--- src/rtl/robo_seguidor.sv ---
// robo_seguidor: wall-following controller for the lab robot.
// Debounces the head/left/right contact sensors, follows the left or right
// wall (chosen by `lado`), backs off after a rotation timeout and counts
// forward-driving cycles in a saturating counter.
// `estado` is a debug view of the FSM state register.
module robo_seguidor #(
  parameter int DEB     = 2,
  parameter int ROT_MAX = 8,
  parameter int RECUO   = 3,
  parameter int CW      = 8
) (
  input  logic          clock,
  input  logic          reset,
  input  logic          head,
  input  logic          left,
  input  logic          right,
  input  logic          lado,
  output logic          avancar,
  output logic          girar,
  output logic          sentido,
  output logic          recuar,
  output logic          travado,
  output logic [CW-1:0] passos,
  output logic [2:0]    estado
);

  typedef enum logic [2:0] {
    PROCURANDO   = 3'd0,
    ROTACIONANDO = 3'd1,
    ACOMPANHANDO = 3'd2,
    CONTORNANDO  = 3'd3,
    RECUANDO     = 3'd4
  } state_t;

  localparam int DW = (DEB > 1) ? $clog2(DEB) : 1;
  localparam int RW = $clog2(ROT_MAX);
  localparam int QW = (RECUO > 1) ? $clog2(RECUO) : 1;

  localparam logic [DW-1:0] DEB_LAST = DW'(DEB - 1);
  localparam logic [RW-1:0] ROT_LAST = RW'(ROT_MAX - 1);
  localparam logic [QW-1:0] REC_LAST = QW'(RECUO - 1);
  localparam logic [CW-1:0] PASSOS_MAX = {CW{1'b1}};

  // Sensor order: bit 0 head, bit 1 left, bit 2 right.
  logic [2:0] raw;
  logic [2:0] filt;
  assign raw = {right, left, head};

  genvar g;
  for (g = 0; g < 3; g++) begin : g_filt
    logic          f;
    logic [DW-1:0] c;
    // Debounce: the filtered bit follows raw only after DEB consecutive
    // disagreeing cycles; any agreement restarts the count.
    always_ff @(posedge clock) begin
      if (reset) begin
        f <= 1'b0;
        c <= '0;
      end else if (raw[g] == f) begin
        c <= '0;
      end else if (c == DEB_LAST) begin
        f <= raw[g];
        c <= '0;
      end else begin
        c <= c + 1'b1;
      end
    end
    assign filt[g] = f;
  end

  state_t        state_q, state_d;
  logic          lado_r;
  logic [RW-1:0] rot_cnt;
  logic [QW-1:0] rec_cnt;
  logic          h, p;

  assign h = filt[0];
  assign p = lado_r ? filt[2] : filt[1];

  // Next-state logic; first matching condition wins.
  always_comb begin
    state_d = state_q;
    case (state_q)
      PROCURANDO: begin
        if (h)      state_d = ROTACIONANDO;
        else if (p) state_d = ACOMPANHANDO;
      end
      ROTACIONANDO: begin
        if (!h && p)                state_d = ACOMPANHANDO;
        else if (rot_cnt == ROT_LAST) state_d = RECUANDO;
      end
      ACOMPANHANDO: begin
        if (h)       state_d = ROTACIONANDO;
        else if (!p) state_d = CONTORNANDO;
      end
      CONTORNANDO: state_d = PROCURANDO;
      RECUANDO: begin
        if (rec_cnt == REC_LAST) state_d = ROTACIONANDO;
      end
      default: state_d = PROCURANDO;
    endcase
  end

  // State register, dwell counters (cleared on every entry), side latch,
  // timeout flag and forward-step counter.
  always_ff @(posedge clock) begin
    if (reset) begin
      state_q <= PROCURANDO;
      lado_r  <= 1'b0;
      rot_cnt <= '0;
      rec_cnt <= '0;
      travado <= 1'b0;
      passos  <= '0;
    end else begin
      state_q <= state_d;
      if (state_q == PROCURANDO) lado_r <= lado;
      if (state_q == ROTACIONANDO && state_d == ROTACIONANDO) rot_cnt <= rot_cnt + 1'b1;
      else rot_cnt <= '0;
      if (state_q == RECUANDO && state_d == RECUANDO) rec_cnt <= rec_cnt + 1'b1;
      else rec_cnt <= '0;
      travado <= (state_q == ROTACIONANDO) && (state_d == RECUANDO);
      if (avancar && passos != PASSOS_MAX) passos <= passos + 1'b1;
    end
  end

  // Moore output decode from the state register only.
  always_comb begin
    avancar = 1'b0;
    girar   = 1'b0;
    sentido = 1'b0;
    recuar  = 1'b0;
    case (state_q)
      PROCURANDO, ACOMPANHANDO: avancar = 1'b1;
      ROTACIONANDO: begin
        girar   = 1'b1;
        sentido = lado_r;
      end
      CONTORNANDO: begin
        girar   = 1'b1;
        sentido = ~lado_r;
      end
      RECUANDO: recuar = 1'b1;
      default: ;
    endcase
  end

  assign estado = state_q;

endmodule
--- config.mk ---
export PLATFORM = ihp-sg13g2
export DESIGN_NAME = robo_seguidor
export DESIGN_NICKNAME = d
export VERILOG_FILES = /design/src/rtl/robo_seguidor.sv
export SDC_FILE = /design/constraint.sdc
export NUM_CORES = 1
export LEC_CHECK = 0
export BUFFER_PORTS_ARGS = -buffer_cell sg13g2_buf_4
export CORE_MARGIN = 35
export CORE_UTILIZATION = 51
export CTS_BUF_LIST = sg13g2_buf_4 sg13g2_buf_8
export CTS_CLUSTER_DIAMETER = 50
export DETAILED_ROUTE_END_ITERATION = 12
export GPL_TIMING_DRIVEN = 0
export HOLD_SLACK_MARGIN = 0.15
export PLACE_DENSITY = 0.79
export SYNTH_ARGS = -nofsm -noshare
export SYNTH_HDL_FRONTEND = slang
export SYNTH_SLANG_ARGS = --single-unit
--- constraint.sdc ---
create_clock -name clock -period 1 [get_ports clock]
set_input_delay 0.1 -clock clock [delete_from_list [all_inputs] [get_ports clock]]
set_output_delay 0.1 -clock clock [all_outputs]
set_load 0.005 [all_outputs]
==> out/summary.txt, run 1 <==
number of max-cap violations - 0
Core Region - 0.003803 sq mm
Worst Hold Depth - 1
classification of the worst setup path - reg -> reg
number of tapcells - 0
Mapped Area - 0.002045 sq mm
CP max stage cell - sg13g2_dfrbpq_1
count of buffer and inverter cells on the critical path - 0
Pwr per Cell Area - 715.8 mW/mm^2
clock latency reported for the late side of the worst-skew pair - 0.19 ns
initial antenna violation count - 0
number of global-route vias before repair - 845
Routed Metal4 length - 83 um
register bit count reported by yosys - 24
CTS tree - built
largest net degree at the start of global routing - 9
Final Worst Setup Slack - 0.06237 ns
Detailed Routing Iterations Pass 1 - 4
pre-CTS setup slack - 0.007223 ns
Data required, critical path - 1.08 ns
design area - 0.002723 sq mm
slack of the worst reg-to-reg path - 0.06 ns
number of top-level design ports - 22
mean post-synth cell area - 17.63 sq um
largest fanout on the critical path - 6
count of fill cells added during filler insertion - 177
clk root buf - sg13g2_buf_4
setup clock skew after layout - 0.004397 ns
reg-to-reg startpoint - passos[0]
part of the cycle the worst path needs - 93.76%
Antenna Diode Count - 0
synthesized instance count - 116
worst slew margin relative to its limit - 91.93%
overall die height - 133.3 um
HP Class - reg -> reg
IR Drop Worst-Case VDD - 0.007138 V
Metal3 wire length - 1370 um
PnR Total Power - 1950 uW
cells along the critical path - nand2_2 -> nor4_2 -> mux2_1 -> and2_1
fraction of layout cells with a size suffix above 1 - 20.81%
via count - 917
final setup violation count - 0
full die area - 0.01777 sq mm
Port Buffers - 21
peak per-stage delay on the critical path - 0.25 ns
fraction of the yosys area taken by sequential cells - 57.50%
WL Metal2 - 2259 um
achievable clock frequency - 1067 MHz
Starting Density - 53.77%
count of nets left with antenna violations after detail routing - 0
arrival time reported for the critical path endpoint - 1.02 ns
TritonCTS Buffers - 5
worst reg-to-reg path cell count - 4
H-Tree Level Count - 2
Congestion Overflow GR - 0
DRT iter0 DRCs - 50
Clock transition at path regs - 0.05 ns
CTS Buffer Depth - 2
Die Width - 133.3 um
cell leakage power - 0.08312 uW
number of hold-slack violations in the final timing report - 0
Avg WL per Cell - 21.46 um
outcome - complete, no violations
most frequent standard cell in the layout excluding fill and tap cells - sg13g2_buf_4
final net count - 181
highest metal used - Metal4
DP HPWL - 3029 um
standard cell area after detailed placement - 0.002531 sq mm
unique cell type count in the Yosys netlist - 28
Final min period - 0.9376 ns
RePlAce Congestion - 0.4797
first-pass GRT wire length - 5637 um
Synth-to-Final Area Change - 33.19%
warning count from the yosys run - 1
worst-case hold path end point - g_filt[1].c
count of clock tree sinks - 24
detailed-route DRC error count - 0
number of pins with negative max-slew slack in the final report - 0
Worst path top cell family by delay - simple AND/OR/NAND/NOR gates
highest-count cells in the layout ignoring fill and taps - 29 x sg13g2_buf_4, 24 x sg13g2_tiehi, 23 x sg13g2_dfrbpq_1
total number of placement rows - 16
Worst R2R End - passos[6]
RSZ-0062 raised after global routing - no
Worst setup EP type - flop
GRT Overall Usage - 2.928%
Critical Path Stages - 4
pin slew with the least headroom to its limit - 0.2024 ns
Total Routed Length - 3713 um
Worst Hold Launch - g_filt[1].c
max-fanout violation count - 0
CP Launch Type - flop
post-DR vias/cell - 5.301
-- report_power, final --
group / switching (uW) / internal (uW)
combinational: 84.6 / 101
clock: 193 / 184
sequential: 30.8 / 1360
-- per-layer routing --
| metal | up-vias | track usage (%) |
|---|---|---|
| Metal1 | 505 | - |
| Metal2 | 397 | 8.407 |
| Metal3 | 15 | 3.809 |
| Metal4 | 0 | 0 |
| Metal5 | - | 0 |
-- cells in the mapped netlist --
cell / n / area share, %
sg13g2_nor3_1: 10 / 4.4
sg13g2_nor2_1: 12 / 4.3
sg13g2_buf_1: 1 / 0.35
sg13g2_buf_4: 1 / 0.71
sg13g2_nor2b_1: 3 / 1.3
sg13g2_nand4_1: 1 / 0.53
sg13g2_and3_1: 1 / 0.62
sg13g2_o21ai_1: 7 / 3.1
sg13g2_nor3_2: 1 / 0.80
sg13g2_buf_2: 1 / 0.44
sg13g2_nand2b_1: 6 / 2.7
sg13g2_tiehi: 1 / 0.35
sg13g2_dfrbpq_1: 24 / 57
sg13g2_and4_1: 1 / 0.71
sg13g2_nand3_1: 4 / 1.8
sg13g2_inv_2: 1 / 0.35
sg13g2_a21oi_1: 9 / 4.0
sg13g2_xnor2_1: 5 / 3.5
sg13g2_xor2_1: 1 / 0.71
sg13g2_nor4_1: 3 / 1.6
sg13g2_mux2_1: 2 / 1.8
sg13g2_or2_1: 2 / 0.89
sg13g2_a22oi_1: 1 / 0.53
sg13g2_nor4_2: 1 / 1.1
sg13g2_nand3b_1: 1 / 0.62
sg13g2_inv_1: 5 / 1.3
sg13g2_nand2_1: 10 / 3.5
sg13g2_and2_1: 1 / 0.44
-- logic make-up (layout without fill, tap and decap cells) --
kind of cell	count (synthesis)	count (layout)	synth area share (%)
other	1	24	0.3549
AOI/OAI and AO/OA	17	17	7.629
and+or+nand+nor	57	57	25.29
buffers and inverters	9	43	3.194
DFF	24	24	57.50
muxes	2	2	1.775
xor gates and xnor gates	6	6	4.259
-- sequential cells by signal, indices dropped and copies added, names as in the netlist --
| register | flops |
|---|---|
| travado | 1 |
| g_filt.c | 3 |
| estado | 3 |
| g_filt.f | 3 |
| rot_cnt | 3 |
| lado_r | 1 |
| rec_cnt | 2 |
| passos | 8 |
-- how the worst max path moves through the flow --
stage	to	startpoint
after floorplan	passos[6]	estado[0]
after global placement	passos[6]	estado[0]
after detailed placement	passos[6]	estado[0]
after CTS	rec_cnt[1]	estado[1]
after global routing	sentido	estado[1]
final	passos[6]	passos[0]
-- final cells by class --
| cell class | count | area [sq um] | share of cell area, % |
|---|---|---|---|
| Tie cell | 24 | 174.2 | 6.396 |
| Buffer | 3 | 30.84 | 1.133 |
| Multi-Input combinational cell | 82 | 811.0 | 29.78 |
| Timing Repair Buffer | 29 | 422.8 | 15.52 |
| Inverter | 6 | 34.47 | 1.266 |
| Clock buffer | 5 | 72.58 | 2.665 |
| Sequential cell | 24 | 1178 | 43.24 |
-- through the flow --
step	utilization, %	cells	hold slack (ns)	TNS, ns
2_1_floorplan	-	139	0.1587	0
3_3_place_gp	66.17	160	0.2552	0
3_5_place_dp	66.56	162	0.2604	0
4_1_cts	70.71	172	0.2723	-0.004888
5_1_grt	71.61	173	0.2878	0
6_report	71.61	173	0.2751	0
-- what timing repair did --
| item | CTS | global route |
|---|---|---|
| endpoints found under the hold margin | 10 | 0 |
| endpoints found under the setup margin | 2 | 12 |
| pin swaps | 0 | 3 |
| hold buffers | 5 | 0 |
| gates resized for setup | 1 | 4 |
| gates cloned | 0 | 0 |
| setup buffers | 0 | 1 |
Power figures use the tool's default switching activity.
==> run 2, diff against run 1 <==
==> constraint.sdc (replaced) <==
create_clock -name clock -period 1 [get_ports clock]
set_input_delay 0.05 -clock clock [delete_from_list [all_inputs] [get_ports clock]]
set_output_delay 0.05 -clock clock [all_outputs]
set_load 0.005 [all_outputs]
==> run 2 against run 1 <==
  * First-iteration DRC count decreased by 4.0%
  * Flip-flop and latch count is the same
  * Sequential share of layout area increased by 0.087 points
  * Maximum frequency about the same
  * Clock skew barely moved
  * Cell count is the same
  * Clock power is essentially flat
==> out/summary.txt, run 2 (synthesis results as in run 1) <==
max reg flops - 8 (unchanged)
IR Drop Worst-Case VDD - 0.007043 V (-1.3%)
cell internal power dissipation - 1639 uW (about the same)
number of hold-slack violations in the final timing report - 0 (unchanged)
Congestion Overflow GR - 0 (unchanged)
peak per-stage delay on the critical path - 0.25 ns (about the same)
HP Class - reg -> reg
WL Metal2 - 2262 um (+0.13%)
combinational group share of total power - 9.4% (about the same)
first-pass GRT wire length - 5637 um (unchanged)
Antenna Diode Count - 0 (unchanged)
clock group share of total power - 19.4% (about the same)
setup clock skew after layout - 0.004305 ns (-0.00009286 ns)
fraction of layout cells with a size suffix above 1 - 20.81% (unchanged)
worst slew margin relative to its limit - 91.97% (about the same)
GRT Overall Usage - 2.928% (unchanged)
Metal3 wire length - 1368 um (-0.15%)
H-Tree Level Count - 2 (unchanged)
Port Buffers - 21 (unchanged)
number of top-level design ports - 22 (unchanged)
Synth-to-Final Area Change - 32.92%
final worst hold slack - 0.2751 ns (+0.000001000 ns)
achievable clock frequency - 1066 MHz (about the same)
CTS Buffer Depth - 2 (unchanged)
clock latency reported for the late side of the worst-skew pair - 0.19 ns (about the same)
CTS tree - built
outcome - complete, no violations
part of the total power dissipated in sequential elements - 71.2% (about the same)
number of max-cap violations - 0 (unchanged)
overall die height - 133.3 um (unchanged)
Die Width - 133.3 um (unchanged)
pin slew with the least headroom to its limit - 0.2014 ns (-0.001045 ns)
RePlAce Congestion - 0.4797 (unchanged)
Pwr per Cell Area - 716.5 mW/mm^2 (about the same)
cells along the critical path - nand2_2 -> nor4_2 -> mux2_1 -> and2_1
DRT iter0 DRCs - 48 (-4.0%)
count of clock tree sinks - 24 (unchanged)
cell leakage power - 0.08334 uW (+0.26%)
Total Routed Length - 3705 um (-0.22%)
total number of placement rows - 16 (unchanged)
Routed Metal4 length - 73 um (-12%)
register with the most flip-flops - passos
count of nets left with antenna violations after detail routing - 0 (unchanged)
Final min period - 0.9378 ns (+0.0002239 ns)
largest net degree at the start of global routing - 9 (unchanged)
switching portion of total power - 15.81% (-0.027 points)
Avg WL per Cell - 21.42 um (-0.22%)
initial antenna violation count - 0 (unchanged)
post-DR vias/cell - 5.260 (-0.76%)
number of global-route vias before repair - 845 (unchanged)
part of the cycle the worst path needs - 93.78% (about the same)
TritonCTS Buffers - 5 (unchanged)
Data required, critical path - 1.08 ns (about the same)
arrival time reported for the critical path endpoint - 1.02 ns (about the same)
Fin Setup TNS - 0 ns (unchanged)
final standard cell count with taps included and fillers excluded - 173 (unchanged)
max-fanout violation count - 0 (unchanged)
CP max stage cell - sg13g2_dfrbpq_1
clk root buf - sg13g2_buf_4
power dissipated by switching net loads - 308.0 uW (-0.28%)
DP HPWL - 3029 um (unchanged)
final setup violation count - 0 (unchanged)
via count - 910 (-0.76%)
design area - 0.002718 sq mm (-0.20%)
Clock transition at path regs - 0.05 ns (about the same)
count of fill cells added during filler insertion - 177 (unchanged)
classification of the worst setup path - reg -> reg
highest-count cells in the layout ignoring fill and taps - 28 x sg13g2_buf_4, 24 x sg13g2_tiehi, 23 x sg13g2_dfrbpq_1
number of pins with negative max-slew slack in the final report - 0 (unchanged)
full die area - 0.01777 sq mm (unchanged)
Starting Density - 53.77% (unchanged)
Worst setup EP type - flop
CP Launch Type - flop
Cell Count Post-Placement - 162 (unchanged)
number of tapcells - 0 (unchanged)
Detailed Routing Iterations Pass 1 - 4 (unchanged)
largest fanout on the critical path - 6 (unchanged)
highest metal used - Metal4
standard cell area after detailed placement - 0.002531 sq mm (unchanged)
Core Region - 0.003803 sq mm (unchanged)
most frequent standard cell in the layout excluding fill and tap cells - sg13g2_buf_4
detailed-route DRC error count - 0 (unchanged)
final net count - 181 (unchanged)
==> run 2: cell types whose count changed in the layout (fill, tap and decap cells not counted) <==
cell	previous run	this run
sg13g2_buf_2	1	2
sg13g2_buf_4	29	28
==> run 2: power groups by stage <==
stage                     Sequential, uW  Clock (uW)  Combinational [uW]
final                               1390         378                 184
after global routing                1390         428                 202
after CTS                           1380         394                 180
after detailed placement            1400           0                 167
after global placement              1400           0                 160
after floorplan                     1390           0                90.7
==> run 2: per-layer routing <==
metal	vias to the layer above	track usage, %
Metal5	-	0
Metal4	0	0
Metal3	13	3.809
Metal2	392	8.407
Metal1	505	-
==> run 2: area by class of cell <==
type	instances	area, sq um	area share [%]
inverter	6	34.47	1.268
buffer	3	30.84	1.135
timing repair buffer	29	417.3	15.35
multi-input combinational	82	811.0	29.84
sequential	24	1178	43.32
tie	24	174.2	6.409
clock buffer	5	72.58	2.670
==> run 2: worst paths after layout <==
check	startpoint	endpoint	slack, ns	cells past startpoint
setup reg to reg	passos[0]	passos[6]	0.06	4
hold reg to reg	g_filt[1].c	g_filt[1].c	0.28	1
setup / recovery	passos[0]	passos[6]	0.06	4
hold / removal	g_filt[1].c	g_filt[1].c	0.28	1
==> run 2: metrics by stage <==
step	total power (uW)	setup slack, ns	util, %
floorplan	1484	0.07206	-
global placement	1557	0.03896	66.17
detailed placement	1568	0.007223	66.56
CTS	1959	-0.004888	70.71
global route	2018	-0.007701	71.47
finish	1947	0.06215	71.47
==> run 2: timing repair <==
item | CTS | global route
endpoints found under the setup margin | 2 | 11
hold endpoints to repair | 16 | 0
cloned | 0 | 0
hold buffers | 5 | 0
setup buffers | 0 | 1
resized for setup | 1 | 3
pin swaps | 0 | 3
==> run 2: worst max-delay path, delay by kind of cell, from the launching register on <==
family	cells	cell delay (ns)
and+or+nand+nor	3	0.39
muxes	1	0.20
DFF	1	0.25
==> run 3, diff against run 2 <==
--- a/config.mk
+++ b/config.mk
@@ -13,7 +13,8 @@
 export DETAILED_ROUTE_END_ITERATION = 12
 export GPL_TIMING_DRIVEN = 0
 export HOLD_SLACK_MARGIN = 0.15
-export PLACE_DENSITY = 0.79
+export PLACE_DENSITY = 0.9
 export SYNTH_ARGS = -nofsm -noshare
 export SYNTH_HDL_FRONTEND = slang
 export SYNTH_SLANG_ARGS = --single-unit
+export TNS_END_PERCENT = 100
==> run 3 against run 2 <==
  * Design area increased by 1.2%
  * Via count increased by 2.4%
  * Die area unchanged
  * Flip-flop and latch count unchanged
  * Global-route usage increased by 0.14 points
  * Clock power decreased by 2%
  * Maximum frequency decreased by 0.72%
  * Cell count increased by 1.2%
  * Register-to-register slack about the same
  * Critical path type unchanged
  * Critical endpoint unchanged
  * Largest cell class unchanged
==> out/summary.txt, run 3 (synthesis results as in run 1) <==
outcome - complete, no violations
Worst setup EP type - flop
cells along the critical path - nand2_2 -> nor4_2 -> mux2_1 -> and2_1
Antenna Diode Count - 0 (unchanged)
number of hold-slack violations in the final timing report - 0 (unchanged)
Pwr per Cell Area - 711.0 mW/mm^2 (-0.77%)
power dissipated by switching net loads - 306.2 uW (-0.56%)
max-fanout violation count - 0 (unchanged)
IR Drop Worst-Case VDD - 0.005215 V (-26%)
largest fanout on the critical path - 6 (unchanged)
CTS tree - built
HP Class - reg -> reg
number of top-level design ports - 22 (unchanged)
RSZ-0062 raised after global routing - no
Worst path top cell family by delay - simple AND/OR/NAND/NOR gates
achievable clock frequency - 1059 MHz (-0.72%)
initial antenna violation count - 0 (unchanged)
register with the most flip-flops - passos
worst slew margin relative to its limit - 91.76% (-0.20 points)
final worst hold slack - 0.2722 ns (-0.002880 ns)
reg-to-reg startpoint - passos[0]
largest net degree at the start of global routing - 9 (unchanged)
slack of the worst reg-to-reg path - 0.06 ns (about the same)
final setup violation count - 0 (unchanged)
H-Tree Level Count - 2 (unchanged)
arrival time reported for the critical path endpoint - 1.02 ns (about the same)
CP max stage cell - sg13g2_dfrbpq_1
final net count - 183 (+1.1%)
GRT Overall Usage - 3.067% (+0.14 points)
classification of the worst setup path - reg -> reg
Congestion Overflow GR - 0 (unchanged)
via count - 932 (+2.4%)
max reg flops - 8 (unchanged)
Worst Hold Launch - rec_cnt[0]
detailed-route DRC error count - 0 (unchanged)
Data required, critical path - 1.08 ns (about the same)
Routed Metal4 length - 162 um (+120%)
Detailed Routing Iterations Pass 1 - 4 (unchanged)
Starting Density - 53.77% (unchanged)
number of global-route vias before repair - 895 (+5.9%)
post-DR vias/cell - 5.326 (+1.2%)
clock latency reported for the late side of the worst-skew pair - 0.19 ns (about the same)
worst-case hold path end point - rec_cnt[0]
TritonCTS Buffers - 5 (unchanged)
count of buffer and inverter cells on the critical path - 0 (unchanged)
peak per-stage delay on the critical path - 0.24 ns (about the same)
CTS Buffer Depth - 2 (unchanged)
most frequent standard cell in the layout excluding fill and tap cells - sg13g2_buf_4
Synth-to-Final Area Change - 34.52%
highest metal used - Metal4
clock group share of total power - 19.0% (-0.4 points)
Fin Setup TNS - 0 ns (unchanged)
Die Width - 133.3 um (unchanged)
overall die height - 133.3 um (unchanged)
setup clock skew after layout - 0.003089 ns (-0.001215 ns)
Metal3 wire length - 1502 um (+9.8%)
Worst Hold Depth - 1 (unchanged)
highest-count cells in the layout ignoring fill and taps - 28 x sg13g2_buf_4, 24 x sg13g2_tiehi, 22 x sg13g2_dfrbpq_1
part of the cycle the worst path needs - 94.47% (+0.68 points)
total number of placement rows - 16 (unchanged)
Total Routed Length - 3994 um (+7.8%)
DRT iter0 DRCs - 30 (-38%)
number of max-cap violations - 0 (unchanged)
Clock transition at path regs - 0.04 ns (about the same)
Final min period - 0.9447 ns (+0.006848 ns)
number of pins with negative max-slew slack in the final report - 0 (unchanged)
worst reg-to-reg path cell count - 4 (unchanged)
pin slew with the least headroom to its limit - 0.2065 ns (+0.005105 ns)
cell internal power dissipation - 1649 uW (+0.61%)
Avg WL per Cell - 22.82 um (+6.6%)
cell leakage power - 0.08351 uW (+0.21%)
DP HPWL - 3286 um (+8.5%)
full die area - 0.01777 sq mm (unchanged)
Core Region - 0.003803 sq mm (unchanged)
count of clock tree sinks - 24 (unchanged)
combinational group share of total power - 10.2% (+0.8 points)
RePlAce Congestion - 0.4800 (about the same)
WL Metal2 - 2329 um (+3.0%)
count of fill cells added during filler insertion - 177 (unchanged)
Port Buffers - 21 (unchanged)
first-pass GRT wire length - 5932 um (+5.2%)
CP Launch Type - flop
clk root buf - sg13g2_buf_4
number of tapcells - 0 (unchanged)
switching portion of total power - 15.66% (-0.15 points)
Worst R2R End - passos[6]
count of nets left with antenna violations after detail routing - 0 (unchanged)
fraction of layout cells with a size suffix above 1 - 21.71% (+0.91 points)
part of the total power dissipated in sequential elements - 70.9% (-0.3 points)
[run 3: cell types whose count changed in the layout (fill, tap and decap cells not counted)]
cell / previous run / this run
sg13g2_dfrbpq_2: 1 / 2
sg13g2_dfrbpq_1: 23 / 22
sg13g2_buf_8: 0 / 1
sg13g2_buf_1: 2 / 3
[run 3: stage by stage]
stage	cell area, sq um	std cells	util, %	total power, uW	setup slack (ns)
after floorplan	2212	139	-	1484	0.07206
after global placement	2517	160	66.17	1556	0.02840
after detailed placement	2531	162	66.56	1570	-0.001412
after CTS	2689	172	70.71	1949	0.007947
after global routing	2751	175	72.33	2017	0.009507
final	2751	175	72.33	1956	0.05530
[run 3: power groups by stage]
stage	Sequential, uW	Clock (uW)	Combinational [uW]
final	1390	371	199
after global routing	1390	409	219
after CTS	1390	380	182
after detailed placement	1400	0	169
after global placement	1400	0	159
after floorplan	1390	0	90.7
[run 3: worst max-delay path by stage]
stage | end | startpoint | cells past startpoint | slack, ns
final | passos[6] | passos[0] | 4 | 0.06
after floorplan | passos[6] | estado[0] | 5 | 0.07
after CTS | rec_cnt[1] | estado[1] | 5 | 0.008
after global routing | passos[3] | estado[0] | 6 | 0.01
after detailed placement | passos[6] | estado[0] | 5 | -0.001
after global placement | passos[6] | estado[0] | 5 | 0.03
[run 3: layout make-up]
| type | instances | area, sq um | share of cell area, % |
|---|---|---|---|
| Buffer | 3 | 30.84 | 1.121 |
| Clock buffer | 5 | 72.58 | 2.639 |
| Inverter | 6 | 34.47 | 1.253 |
| Multi-Input combinational cell | 82 | 811.0 | 29.49 |
| Sequential cell | 24 | 1179 | 42.88 |
| Tie cell | 24 | 174.2 | 6.332 |
| Timing Repair Buffer | 31 | 448.2 | 16.29 |
[run 3: routing by layer]
layer | vias up | track usage, %
Metal1 | 509 | -
Metal2 | 388 | 8.584
Metal3 | 35 | 4.167
Metal4 | 0 | 0
Metal5 | - | 0
[run 3: what timing repair did]
item                                    4_1_cts  5_1_grt
pin swaps                                     2        1
setup buffers                                 0        3
hold endpoints to repair                     14        0
endpoints found under the setup margin        2       12
hold buffers                                  5        0
resized for setup                             1        4
